===== config.mk =====
export PLATFORM = ihp-sg13g2
export DESIGN_NAME = wb_regfile_flat
export DESIGN_NICKNAME = d
export VERILOG_FILES = /design/src/rtl/wb_regfile_pkg.sv /design/src/rtl/wb_regfile_if.sv /design/src/rtl/wb_regfile_rf_read_port.sv /design/src/rtl/wb_regfile.sv /design/src/flat_wrapper.sv
export SDC_FILE = /design/constraint.sdc
export NUM_CORES = 1
export LEC_CHECK = 0
export BUFFER_PORTS_ARGS = -buffer_cell sg13g2_buf_4
export CAP_MARGIN = 20
export CORE_MARGIN = 22
export CORE_UTILIZATION = 45
export CTS_BUF_LIST = sg13g2_buf_4
export CTS_CLUSTER_DIAMETER = 40
export DETAILED_ROUTE_END_ITERATION = 7
export PLACE_DENSITY = 0.7
export SETUP_SLACK_MARGIN = 0.4
export SLEW_MARGIN = 10
export SYNTH_ARGS = -nofsm -noshare
export SYNTH_HDL_FRONTEND = slang
export SYNTH_SLANG_ARGS = --single-unit

===== constraint.sdc =====
create_clock -name CLK -period 4.5 [get_ports CLK]
set_input_delay 0.9 -clock CLK [delete_from_list [all_inputs] [get_ports CLK]]
set_output_delay 0.9 -clock CLK [all_outputs]
set_load 0.1 [all_outputs]

===== src/rtl/wb_regfile_pkg.sv =====
// Shared CPU definitions for the writeback register file: datapath width,
// architectural register indices and the writeback data select encoding.
package wb_regfile_pkg;

  localparam int DATA_W   = 16;
  localparam int NUM_REGS = 12;

  localparam logic [3:0] IDX_SP   = 4'd8;
  localparam logic [3:0] IDX_IH   = 4'd9;
  localparam logic [3:0] IDX_RA   = 4'd10;
  localparam logic [3:0] IDX_T    = 4'd11;
  localparam logic [3:0] IDX_NONE = 4'd15;

  typedef enum logic {
    WB_SEL_ALU = 1'b0,
    WB_SEL_MEM = 1'b1
  } wb_sel_e;

  // Indices 12..15 are reserved or "no destination" and never hold state.
  function automatic logic idx_is_arch(input logic [3:0] idx);
    return idx <= IDX_T;
  endfunction

endpackage


===== src/rtl/wb_regfile_if.sv =====
// MEM/WB writeback inputs, decode-stage read ports and the committed-write
// observation outputs of the register file.
interface wb_regfile_if
  import wb_regfile_pkg::*;
#(
  parameter int W = DATA_W
);
  logic         memtoreg_i;
  logic [3:0]   regdst_i;
  logic         regwrite_i;
  logic [W-1:0] alures_i;
  logic [W-1:0] memres_i;
  logic [3:0]   raddr_a_i;
  logic [3:0]   raddr_b_i;
  logic [W-1:0] rdata_a_o;
  logic [W-1:0] rdata_b_o;
  logic         wb_fire_o;
  logic [3:0]   wb_dst_o;
  logic [W-1:0] wb_data_o;

  modport master (
    output memtoreg_i, regdst_i, regwrite_i, alures_i, memres_i,
    output raddr_a_i, raddr_b_i,
    input  rdata_a_o, rdata_b_o, wb_fire_o, wb_dst_o, wb_data_o
  );

  modport slave (
    input  memtoreg_i, regdst_i, regwrite_i, alures_i, memres_i,
    input  raddr_a_i, raddr_b_i,
    output rdata_a_o, rdata_b_o, wb_fire_o, wb_dst_o, wb_data_o
  );
endinterface


===== src/rtl/wb_regfile_rf_read_port.sv =====
// One combinational register-file read port: index decode, zero for reserved
// indices and, when WB_BYPASS_EN is defined, write-through of the pending write.
module rf_read_port
  import wb_regfile_pkg::*;
(
  input  logic [3:0]        raddr_i,
  input  logic [DATA_W-1:0] regs_i [NUM_REGS],
  input  logic              wr_en_i,
  input  logic [3:0]        wr_idx_i,
  input  logic [DATA_W-1:0] wdata_i,
  output logic [DATA_W-1:0] rdata_o
);

`ifndef WB_BYPASS_EN
  logic unused_wr;
  assign unused_wr = ^{wr_en_i, wr_idx_i, wdata_i};
`endif

  always_comb begin
    rdata_o = '0;
    for (int i = 0; i < NUM_REGS; i++) begin
      if (raddr_i == 4'(i)) rdata_o = regs_i[i];
    end
`ifdef WB_BYPASS_EN
    // wr_en_i already excludes reserved/none indices, so they never bypass.
    if (wr_en_i && (raddr_i == wr_idx_i)) rdata_o = wdata_i;
`endif
  end

endmodule


===== src/rtl/wb_regfile.sv =====
// Writeback stage register file: selects ALU/memory result, commits it to
// R0-R7/SP/IH/RA/T and serves two decode read ports (bypass: WB_BYPASS_EN).
module wb_regfile
  import wb_regfile_pkg::*;
#(
  parameter logic [DATA_W-1:0] SP_RST = 16'h0000
) (
  input logic          CLK,
  input logic          RST,
  wb_regfile_if.slave  bus
);

  logic [DATA_W-1:0] regs_q [NUM_REGS];
  logic [DATA_W-1:0] wdata;
  logic              wr_en;
  wb_sel_e           wb_sel;

  logic              wb_fire_q;
  logic [3:0]        wb_dst_q;
  logic [DATA_W-1:0] wb_data_q;

  assign wb_sel = wb_sel_e'(bus.memtoreg_i);
  assign wdata  = (wb_sel == WB_SEL_MEM) ? bus.memres_i : bus.alures_i;
  assign wr_en  = bus.regwrite_i && idx_is_arch(bus.regdst_i);

  always_ff @(posedge CLK or posedge RST) begin
    if (RST) begin
      for (int i = 0; i < NUM_REGS; i++) regs_q[i] <= '0;
      regs_q[IDX_SP] <= SP_RST;
    end else begin
      for (int i = 0; i < NUM_REGS; i++) begin
        if (wr_en && (bus.regdst_i == 4'(i))) regs_q[i] <= wdata;
      end
    end
  end

  // Observe registers keep the last committed write until the next one.
  always_ff @(posedge CLK or posedge RST) begin
    if (RST) begin
      wb_fire_q <= 1'b0;
      wb_dst_q  <= IDX_NONE;
      wb_data_q <= '0;
    end else begin
      wb_fire_q <= wr_en;
      if (wr_en) begin
        wb_dst_q  <= bus.regdst_i;
        wb_data_q <= wdata;
      end
    end
  end

  assign bus.wb_fire_o = wb_fire_q;
  assign bus.wb_dst_o  = wb_dst_q;
  assign bus.wb_data_o = wb_data_q;

  rf_read_port u_port_a (
    .raddr_i  (bus.raddr_a_i),
    .regs_i   (regs_q),
    .wr_en_i  (wr_en),
    .wr_idx_i (bus.regdst_i),
    .wdata_i  (wdata),
    .rdata_o  (bus.rdata_a_o)
  );

  rf_read_port u_port_b (
    .raddr_i  (bus.raddr_b_i),
    .regs_i   (regs_q),
    .wr_en_i  (wr_en),
    .wr_idx_i (bus.regdst_i),
    .wdata_i  (wdata),
    .rdata_o  (bus.rdata_b_o)
  );

endmodule


===== src/flat_wrapper.sv =====
// flat-port wrapper written by rule: the top's interface ports become plain ports
module wb_regfile_flat import wb_regfile_pkg::*;
#(
  parameter logic [DATA_W-1:0] SP_RST = 16'h0000
)
  (CLK, RST, bus_memtoreg_i, bus_regdst_i, bus_regwrite_i, bus_alures_i, bus_memres_i, bus_raddr_a_i, bus_raddr_b_i, bus_rdata_a_o, bus_rdata_b_o, bus_wb_fire_o, bus_wb_dst_o, bus_wb_data_o);
  wb_regfile_if #(.W(16)) bus_i ();
  input logic CLK;
  input logic RST;
  input wire logic [$bits(bus_i.memtoreg_i)-1:0] bus_memtoreg_i;
  input wire logic [$bits(bus_i.regdst_i)-1:0] bus_regdst_i;
  input wire logic [$bits(bus_i.regwrite_i)-1:0] bus_regwrite_i;
  input wire logic [$bits(bus_i.alures_i)-1:0] bus_alures_i;
  input wire logic [$bits(bus_i.memres_i)-1:0] bus_memres_i;
  input wire logic [$bits(bus_i.raddr_a_i)-1:0] bus_raddr_a_i;
  input wire logic [$bits(bus_i.raddr_b_i)-1:0] bus_raddr_b_i;
  output wire logic [$bits(bus_i.rdata_a_o)-1:0] bus_rdata_a_o;
  output wire logic [$bits(bus_i.rdata_b_o)-1:0] bus_rdata_b_o;
  output wire logic [$bits(bus_i.wb_fire_o)-1:0] bus_wb_fire_o;
  output wire logic [$bits(bus_i.wb_dst_o)-1:0] bus_wb_dst_o;
  output wire logic [$bits(bus_i.wb_data_o)-1:0] bus_wb_data_o;
  assign bus_i.memtoreg_i = bus_memtoreg_i;
  assign bus_i.regdst_i = bus_regdst_i;
  assign bus_i.regwrite_i = bus_regwrite_i;
  assign bus_i.alures_i = bus_alures_i;
  assign bus_i.memres_i = bus_memres_i;
  assign bus_i.raddr_a_i = bus_raddr_a_i;
  assign bus_i.raddr_b_i = bus_raddr_b_i;
  assign bus_rdata_a_o = bus_i.rdata_a_o;
  assign bus_rdata_b_o = bus_i.rdata_b_o;
  assign bus_wb_fire_o = bus_i.wb_fire_o;
  assign bus_wb_dst_o = bus_i.wb_dst_o;
  assign bus_wb_data_o = bus_i.wb_data_o;
  wb_regfile #(.SP_RST(SP_RST)) u_core (.CLK(CLK), .RST(RST), .bus(bus_i));
endmodule

Word level (Yosys, flattened, before mapping)

Index checks and enable logic that the tools add are counted.

Bits in registers: 213
Bits of input ports: 48
Output and inout port bits: 53
Word-level logic and storage cells: 90

Order comparisons: 1
Equality and inequality tests: 33
Mux-type cells: 25
Reductions and logical operators: 16

Operators by type and width:

| kind               | number |
|---|---|
| $mux 16            | 25 |
| $eq 4x3->1 const B | 12 |
| $eq 4x4->1 const B | 12 |
| $eq 4x2->1 const B | 6 |
| $logic_and 1x1->1  | 13 |
| $eq 4x1->1 const B | 3 |
| $logic_not 4->1    | 3 |
| $le 4x4->1 const B | 1 |

Longest topological paths before layout

Gate-level depths: netlist of the first run.

Depth after elaboration: 13
Mapped depth: 8
Mapped depth without buffers: 5

Cells and area by module

From an unflattened synthesis of the first run, not the netlist that was laid out.

Cell total of the unflattened synthesis: 1080
Area, all modules: 22513.8 sq um

Modules (own cells, without submodules):

| module                          | instances | cells an instance | area each (sq um) | sequential area each (sq um) |
|---|---|---|---|---|
| wb_regfile                      | 1         | 518               | 15787.1           | 10434.6 |
| rf_read_port at u_core.u_port_a | 1         | 294               | 3576.8            | 0.0 |
| rf_read_port at u_core.u_port_b | 1         | 268               | 3149.9            | 0.0 |

Worst setup path after synthesis of the first run

No wires, ideal clock.

Path kind: input -> output
From: input bus_raddr_b_i[0]
To: output bus_rdata_b_o[10]
Arrival: 2.353 ns
Required time: 3.600 ns
Path slack: 1.247 ns
Stages on the path: 6
Buffers on the path: 3
Cell sequence: buf_8 buf_8 buf_2 mux2_1 a221oi_1 nand4_1

Cells in the longest elaborated chain, start to end: 13
Elaborated cells on any way between the ends: 24

Ends and longest elaborated chain:

| item                   | RTL line                      | text |
|---|---|---|
| start, declared        | flat_wrapper.sv:16            | `input wire logic [$bits(bus_i.raddr_b_i)-1:0] bus_raddr_b_i;` |
| $logic_not 4->1        | wb_regfile_rf_read_port.sv:22 | `if (raddr_i == 4'(i)) rdata_o = regs_i[i];` |
| $mux 16 (11 in series) | wb_regfile_rf_read_port.sv:22 |  |
| $mux 16 *              | wb_regfile_rf_read_port.sv:22 |  |
| end, declared          | flat_wrapper.sv:18            | `output wire logic [$bits(bus_i.rdata_b_o)-1:0] bus_rdata_b_o;` |

Every way passes the cells marked *; elsewhere a longest branch is shown, timed or not.

Worst setup path in the final report of the first run

From: input bus_raddr_a_i[1]
To: output bus_rdata_a_o[15]

Cells in the longest elaborated chain, start to end: 13
Elaborated cells on any way between the ends: 24

Ends and longest elaborated chain:

| item                   | RTL line                      | text |
|---|---|---|
| start, declared        | flat_wrapper.sv:15            | `input wire logic [$bits(bus_i.raddr_a_i)-1:0] bus_raddr_a_i;` |
| $logic_not 4->1        | wb_regfile_rf_read_port.sv:22 |  |
| $mux 16 (11 in series) | wb_regfile_rf_read_port.sv:22 |  |
| $mux 16 *              | wb_regfile_rf_read_port.sv:22 |  |
| end, declared          | flat_wrapper.sv:17            | `output wire logic [$bits(bus_i.rdata_a_o)-1:0] bus_rdata_a_o;` |

Marked as above.

==> results of run 1 <==
[per-stage QoR]
step,cells,power (W),hold WS [ns],worst slack [ns]
after global placement,1469,0.00446,0.272,1.09
final,1543,0.00543,0.295,1.01
after floorplan,1317,0.00411,0.263,1.25
after CTS,1543,0.00541,0.299,1.08
after global routing,1543,0.00561,0.317,0.932
after detailed placement,1469,0.00449,0.292,1.09
[kinds of logic after synthesis]
logic type	count (synthesis)	synth area share
buf+inv	147	0.0798
mux	63	0.0600
simple gates	470	0.186
compound gates	424	0.201
flops	213	0.473
[power by group through the flow]
stage | combinational [W] | clock [W] | sequential [W]
after floorplan | 0.000792 | 0 | 0.00332
after global placement | 0.00109 | 0 | 0.00338
after detailed placement | 0.00111 | 0 | 0.00338
after CTS | 0.00111 | 0.000943 | 0.00335
after global routing | 0.00121 | 0.00102 | 0.00339
final | 0.00112 | 0.000951 | 0.00336
[layer usage]
layer   part of all wire  GRT usage
Metal2              0.48      0.259
Metal3              0.45      0.170
Metal5            0.0063   0.000889
Metal4             0.069    0.00517
[cell type report]
type                            instances  area [µm²]  area share
Inverter                               22         131     0.00542
Sequential cell                       213       10400       0.433
Timing Repair Buffer                  277        2740       0.114
Multi-Input combinational cell        957        9870       0.409
Clock buffer                           49         711      0.0295
Clock inverter                         25         220     0.00911
[sequential cells by signal, indices dropped and copies added (netlist names)]
signal / flops
u_core.bus.wb_dst_o: 4
u_core.bus.wb_fire_o: 1
u_core.bus.wb_data_o: 16
u_core.regs_q: 192
[worst max-delay path: stages]
cell and delay, ns:
buf_4 0.07, buf_1 0.20, buf_1 0.25, nor2b_1 0.46, a221oi_1 0.20, a21o_1 0.14
a21oi_1 0.08, or2_1 0.11, buf_4 0.17
[synthesized netlist by cell type]
master	instances
nand3b_1	3
mux4_1	9
mux2_1	54
nand2b_2	2
nor2_1	214
nand2_2	2
nand2_1	20
a21oi_1	211
buf_8	29
or2_1	4
a21oi_2	49
nand4_1	8
and2_1	26
inv_4	1
o21ai_1	35
nor2_2	38
a221oi_1	23
buf_4	19
nor3_2	6
or4_1	6
and3_1	6
nor2b_1	56
nor4_2	3
buf_1	15
inv_1	19
dfrbpq_1	213
buf_2	62
nor3_1	6
a22oi_1	97
inv_2	2
a21o_1	9
nand3_1	36
nor2b_2	2
nand2b_1	28
nor4_1	4
[worst max path at each step]
stage,slack (ns),to,depth (start not counted)
floorplan,1.25,bus_rdata_b_o[10],6
global placement,1.09,bus_rdata_a_o[1],9
detailed placement,1.09,bus_rdata_a_o[15],9
CTS,1.08,bus_rdata_a_o[15],9
global route,0.93,bus_rdata_a_o[1],9
finish,1.01,bus_rdata_a_o[15],9
==> results by group, run 1 <==
GRT
  • First-pass GRT wire length: 84500 µm
  • Largest net degree at the start of global routing: 9
  • Vias in the first global route: 11000
  • Gr usage total: 0.106
  • Initial antenna violation count: 0
  • GR Overflow Total: 0

Status
  • Run status: finished clean

Finish
  • Filler Cells Inserted: roughly 2900
  • NumNets Final: ~1600
  • N_diodes: 0
  • Final Core Density: 0.497
  • Commonest cells after routing, fill and taps aside: nor2_1, dfrbpq_1, a21oi_1, buf_1, buf_4
  • Commonest non-fill, non-tap cell in the layout: nor2_1
  • P&R area growth vs syn: 9.25%
  • Fin area: 0.0241 mm²
  • Share of post-route cells with drive strength above 1: 0.180

Drt
  • Wire length on Metal2: 27200 µm
  • DR iter-0 viols: 972
  • Drt wl/cell: 36.8 µm
  • First-pass DRT Iterations: 7
  • WL Metal3: 25300 µm
  • Vias post-DR: ~11000
  • Final wirelength: 56800 µm
  • Vias per cell: ~7.3
  • DR DRC count: 0
  • Routed Antenna Nets: 0
  • Metal4 Wirelength: ~3900 µm

Worst setup path
  • Critical Path AT: 2.59 ns
  • CP endpoint kind: output port
  • CP Max Fanout: 8
  • Critical path class: input port to output port
  • Reg-to-reg startpoint: u_core.regs_q[103]
  • Reg2Reg Depth: 2
  • Worst reg2reg endpoint: u_core.regs_q[103]
  • CP Launch Type: input port
  • Critical Path RT: around 3.6 ns
  • Reg2Reg Setup Slack: ~4 ns
  • Critical Path Source: bus_raddr_a_i[1]

Timing
  • Fin. Hold Viols: 0
  • Tcrit/Tclk final: 0.776
  • Final setup violation count: 0
  • Max Slew Vio Count: 0
  • Fmax: 0.286 GHz
  • Final Skew: 0 ns
  • Headroom to the max-slew limit: 0.757
  • Fin Setup TNS: 0 ns
  • RSZ-0062 raised after global routing: no
  • Tmin final: 3.49 ns
  • Slew @ Worst Pin: 0.609 ns
  • Pins over their fanout limit: 0

Die
  • FP Rows: between 50 and 60
  • Die ar.: about 0.070 mm²
  • Tap Count: 0
  • Initial Util: 0.455
  • Ports: a little over 100
  • Die H: 265 µm
  • Die X: ~270 µm
  • Core footprint: ~0.049 mm²

Run
  • Max_cap viols: 0

Placement
  • Port Buffers: 100
  • Final HPWL DP: approximately 45000 µm
  • Placed cell area: ~0.023 mm²
  • RePlAce Congestion: about 0.58

Power
  • Pleak: between 1500 and 2000 nW
  • Sequential power share: 0.618
  • NetSw: 0.00149 W
  • Switch share: 0.275
  • Clock network power share: 0.175
  • PwrDens: between 200 and 250 mW/mm²
  • Int Power: 0.00394 W
  • Maximum VDD drop: 2130 µV
  • Comb power frac: 0.206

Synthesis
  • Synth warn: 1
  • Syn nets: ~1400
  • Synth Cell Area: between 0.02 and 0.025 mm²
  • Syn Area/Cell: between 15 and 20 µm²
  • Synth area leaders: dfrbpq_1, a21oi_1, nor2_1, a22oi_1, mux2_1
  • Cell taking the most area after synthesis: dfrbpq_1
  • Post-Synthesis Cells: between 1000 and 1500
  • Synth Register Bits: between 200 and 250
  • Yosys top cell area share: 0.473
  • Netlist cell types: 35
  • Register area share after synthesis: 0.473

Min path
  • Tightest Hold Check Type: register to register
  • Min-delay src: u_core.bus.wb_dst_o[1]
  • Worst Hold End: u_core.bus.wb_dst_o[1]
  • Hold path depth: 2

CTS
  • Clk sinks: around 210
  • Worst-path clk slew: 0.04 ns
  • H-tree depth: 3
  • Hold-fix buffers, CTS: 0
  • Post-CTS setup buffer count: 0
  • Bufs on Longest Clock Path: 3
  • Clock Tree Root: buf_4
  • Worst-Skew Late Latency: 0.39 ns
  • CTS resizes: 0
  • CTS buffer count: between 40 and 50
  • CTS tree: built
Note: power is estimated with default switching activity, not from simulation.
==> inputs of run 2 (changes only) <==
Settings changed: PLACE_DENSITY 0.7 to 0.68.
Clock period 4.5 ns to 3.6 ns, I/O delays scaled along.
==> run 2 against run 1 <==
Net effect: flip-flop and latch count stayed put; clock-buffer cell count stayed put; via count hardly changed; register-to-register slack worse by 0.90 ns; critical path type unchanged; largest power group unchanged.
==> results by group, run 2 (synthesis gave the netlist of run 1 again) <==
Worst setup path
  • Slowest Stage Delay on Critical Path: about 0.25 ns
  • Critical path class: input port to output port
  • CP dominant cell by count: buf_1
  • CP endpoint kind: output port
  • WP buf/inv: 5
  • Top delay family on crit path: buffers and inverters
  • Critical Path RT: between 2 and 3 ns
  • Cells along the critical path: buf_4, buf_1, buf_1, buf_1, mux2_1, a221oi_1, nor2_1, o21ai_1, o21ai_1, buf_4
  • CP max-delay cell: buf_1
  • CP Max Fanout: 8
  • CP Launch Type: input port
  • Critical Path AT: about 2.3 ns

Timing
  • Pins over their fanout limit: 0
  • Fin. Hold Viols: 0
  • Fin Setup TNS: 0 ns
  • RSZ-0062 raised after global routing: no
  • Fmax: ~0.34 GHz
  • Max Slew Vio Count: 0
  • Slew @ Worst Pin: slightly below 0.6 ns
  • Fin worst setup slack: ~0.63 ns
  • Headroom to the max-slew limit: 0.764
  • Final setup violation count: 0
  • Tcrit/Tclk final: 0.824
  • Final Skew: 0 ns
  • Tmin final: between 2 and 3 ns

Drt
  • Final wirelength: ~58000 µm
  • Drt wl/cell: 37.5 µm
  • First-pass DRT Iterations: 5
  • DR iter-0 viols: roughly 940
  • Vias per cell: 7.28
  • WL Metal3: between 20000 and 30000 µm
  • DR DRC count: 0
  • Wire length on Metal2: roughly 28000 µm
  • Vias post-DR: roughly 11000
  • Routed Antenna Nets: 0
  • Metal4 Wirelength: about 4000 µm

Power
  • Switch share: 0.276
  • Pleak: 1650 nW
  • Sequential power share: 0.618
  • PwrDens: between 200 and 300 mW/mm²
  • Maximum VDD drop: 3350 µV
  • NetSw: about 0.0019 W
  • Clock network power share: 0.175
  • Int Power: roughly 0.0049 W
  • Comb power frac: 0.207

Finish
  • P&R area growth vs syn: 9.53%
  • Commonest cells after routing, fill and taps aside: nor2_1, dfrbpq_1, a21oi_1, buf_1, buf_4
  • N_diodes: 0
  • Commonest non-fill, non-tap cell in the layout: nor2_1
  • Register area: about 0.010 mm²
  • Filler Cells Inserted: between 2000 and 3000
  • Reg with most FFs: u_core.regs_q
  • NumNets Final: 1572
  • Multi-input gate area: about 0.0099 mm²
  • Share of post-route cells with drive strength above 1: 0.178
  • Max FFs per register: between 150 and 200

CTS
  • H-tree depth: 3
  • Clock Tree Root: buf_4
  • Bufs on Longest Clock Path: 3
  • CTS buffer count: 47
  • Worst-path clk slew: about 0.040 ns
  • Post-CTS setup buffer count: 0
  • CTS resizes: 0
  • Worst-Skew Late Latency: approximately 0.38 ns
  • CTS tree: built
  • Hold-fix buffers, CTS: 0
  • Clk sinks: 213

GRT
  • GR Overflow Total: 0
  • First-pass GRT wire length: approximately 86000 µm
  • Largest net degree at the start of global routing: 9
  • Initial antenna violation count: 0
  • Vias in the first global route: approximately 11000
  • Gr usage total: 0.108

Die
  • Tap Count: 0
  • Initial Util: 0.455
  • Die X: 265 µm
  • Die ar.: 0.0705 mm²
  • Die H: between 200 and 300 µm
  • Core footprint: roughly 0.049 mm²
  • FP Rows: slightly below 60
  • Ports: between 100 and 150

Status
  • Run status: finished clean

Min path
  • Tightest Hold Check Type: register to register

Placement
  • RePlAce Congestion: just under 0.6
  • DP Worst Slack: slightly below 0.7 ns
  • Final HPWL DP: roughly 46000 µm
  • Port Buffers: 100

Run
  • Max_cap viols: 0
==> run 2: final cells by class <==
cell class	instances	share of cell area
inverters	22	0.00541
repair buffers	283	0.115
clock inverters	28	0.00969
clock buffers	49	0.0294
flip-flops and latches	213	0.432
multi-input cells	957	0.408
==> run 2: tightest hold or removal path: stages, from the launching register on <==
cell	delay (ns)
dfrbpq_1	0.18
nand2_1	0.04
o21ai_1	0.04
==> run 2: through the flow <==
step	cells	utilization	area [µm²]	power (W)	hold slack (ns)
after floorplan	1317	-	22100	0.00514	0.263
after global placement	1475	0.479	23200	0.00558	0.275
after detailed placement	1475	0.479	23200	0.00562	0.278
after CTS	1552	0.498	24200	0.00678	0.289
after global routing	1552	0.498	24200	0.00703	0.301
final	1552	0.498	24200	0.00680	0.287
==> run 2: worst paths after layout <==
check,start,end,slack (ns),cells past startpoint
setup reg to reg,u_core.regs_q[157],u_core.regs_q[157],3.08,2
setup / recovery,bus_raddr_a_i[2],bus_rdata_a_o[7],0.63,10
min in group asynchronous,RST,u_core.regs_q[3],0.78,3
hold reg to reg,u_core.bus.wb_dst_o[0],u_core.bus.wb_dst_o[0],0.29,2
max in group asynchronous,RST,u_core.regs_q[86],1.98,6
hold / removal,u_core.bus.wb_dst_o[0],u_core.bus.wb_dst_o[0],0.29,2
==> run 2: power groups by stage <==
stage	sequential [W]	combinational, W	clock [W]
4_1_cts	0.00419	0.00140	0.00119
3_3_place_gp	0.00422	0.00136	0
5_1_grt	0.00424	0.00151	0.00128
6_report	0.00420	0.00141	0.00119
3_5_place_dp	0.00423	0.00139	0
2_1_floorplan	0.00415	0.000990	0
==> run 2: metal layers <==
layer   share of wire  vias to the layer above  GRT usage
Metal2           0.47                     5417      0.260
Metal4          0.069                       39    0.00598
Metal1              -                     5259          -
Metal5         0.0083                        -    0.00212
Metal3           0.45                      591      0.175
==> inputs of run 3 (changes only) <==
Clock period 3.6 ns to 3.1 ns, I/O delays scaled along.
==> run 3 against run 2 <==
Net effect: worst setup slack worse by 0.17 ns; die area unchanged; critical path depth down 2; highest routed layer unchanged.
==> results by group, run 3 (synthesis gave the netlist of run 1 again) <==
CTS
  • CTS resizes: 0
  • Hold-fix buffers, CTS: 0
  • Bufs on Longest Clock Path: 3
  • Worst-Skew Late Latency: 0.39 ns
  • CTS tree: built
  • Clock Tree Root: buf_4
  • Clk sinks: 213
  • H-tree depth: 3
  • CTS buffer count: 53
  • Post-CTS setup buffer count: 0
  • Worst-path clk slew: around 0.050 ns

Drt
  • First-pass DRT Iterations: 6
  • Routed Antenna Nets: 0
  • Vias post-DR: approximately 11000
  • Final wirelength: 58400 µm
  • DR iter-0 viols: 794
  • DR DRC count: 0
  • Vias per cell: just over 7
  • Drt wl/cell: about 37 µm

GRT
  • Largest net degree at the start of global routing: 9
  • Initial antenna violation count: 0
  • Gr usage total: 0.109
  • Vias in the first global route: around 11000
  • GR Overflow Total: 0
  • First-pass GRT wire length: roughly 86000 µm

Die
  • Die H: 265 µm
  • Die X: 265 µm
  • Core footprint: a little under 0.05 mm²
  • Die ar.: about 0.070 mm²
  • FP Rows: 58
  • Ports: about 100
  • Initial Util: 0.455
  • Tap Count: 0

Placement
  • RePlAce Congestion: approximately 0.6
  • Port Buffers: 100
  • Final HPWL DP: roughly 46000 µm

Run
  • Max_cap viols: 0

Finish
  • Filler Cells Inserted: approximately 2800
  • Commonest cells after routing, fill and taps aside: nor2_1, dfrbpq_1, a21oi_1, buf_1, buf_4
  • NumNets Final: 1591
  • Final Core Density: 0.505
  • N_diodes: 0
  • Max FFs per register: around 190
  • Share of post-route cells with drive strength above 1: 0.198
  • Reg with most FFs: u_core.regs_q
  • P&R area growth vs syn: 11.1%

Power
  • Pleak: 1640 nW
  • Maximum VDD drop: roughly 3600 µV
  • PwrDens: ~330 mW/mm²

Timing
  • Tmin final: roughly 2.6 ns
  • Pins over their fanout limit: 0
  • Tcrit/Tclk final: 0.850
  • RSZ-0062 raised after global routing: no
  • Fin. Hold Viols: 0
  • Max Slew Vio Count: 0
  • Final setup violation count: 0
  • Slew @ Worst Pin: roughly 0.68 ns
  • Fmax: 0.379 GHz
  • Fin Setup TNS: 0 ns
  • Headroom to the max-slew limit: 0.728
  • Final Skew: 0 ns

Status
  • Run status: finished clean

Worst setup path
  • CP Launch Type: input port
  • Critical Path RT: between 2 and 2.5 ns
  • CP Max Fanout: 7
  • CP endpoint kind: output port
  • Critical Path AT: a little over 2 ns
  • Critical path class: input port to output port

Min path
  • Tightest Hold Check Type: register to register
-- run 3: final timing paths --
path                            slack [ns]  depth (start not counted)                   start                     end
worst min-delay path                  0.29                          2  u_core.bus.wb_dst_o[0]  u_core.bus.wb_dst_o[0]
worst min register to register        0.29                          2  u_core.bus.wb_dst_o[0]  u_core.bus.wb_dst_o[0]
worst max-delay path                  0.46                          8        bus_raddr_b_i[2]       bus_rdata_b_o[15]
max in group asynchronous             1.74                          6                     RST       u_core.regs_q[76]
worst max register to register        2.57                          2       u_core.regs_q[39]       u_core.regs_q[39]
min in group asynchronous             0.59                          3                     RST      u_core.regs_q[131]
-- run 3: routing by layer --
layer	wire length [µm]	GRT usage	vias up
Metal5	358	0.00133	-
Metal4	4630	0.0118	28
Metal3	26200	0.175	632
Metal2	27200	0.258	5439
Metal1	-	-	5311
-- run 3: layout make-up --
type	count	area, µm²	share of cell area
inverter	22	131	0.00533
clock inverter	31	307	0.0125
timing repair buffer	296	2920	0.119
clock buffer	57	827	0.0338
multi-input combinational	957	9890	0.403
sequential	213	10400	0.426
-- run 3: critical path, cell delays in order --
cell and delay, ns:
buf_4 0.09, buf_1 0.15, nor2b_1 0.40, a221oi_1 0.17, nor2_1 0.09, a21oi_1 0.05
o21ai_1 0.20, buf_4 0.24
-- run 3: power breakdown --
| group | switching (W) | internal [W] |
|---|---|---|
| registers | 0.000434 | 0.00445 |
| logic | 0.00101 | 0.000631 |
| clock network | 0.000822 | 0.000760 |
| total | 0.00226 | 0.00584 |
-- run 3: per-stage QoR --
step	power, W	instances	area (µm²)	hold slack, ns	worst slack (ns)
after floorplan	0.00597	1317	22100	0.263	0.407
final	0.00811	1576	24500	0.291	0.464
after detailed placement	0.00653	1488	23400	0.279	0.469
after CTS	0.00807	1576	24500	0.293	0.464
after global routing	0.00838	1576	24500	0.319	0.429
after global placement	0.00649	1488	23400	0.274	0.478
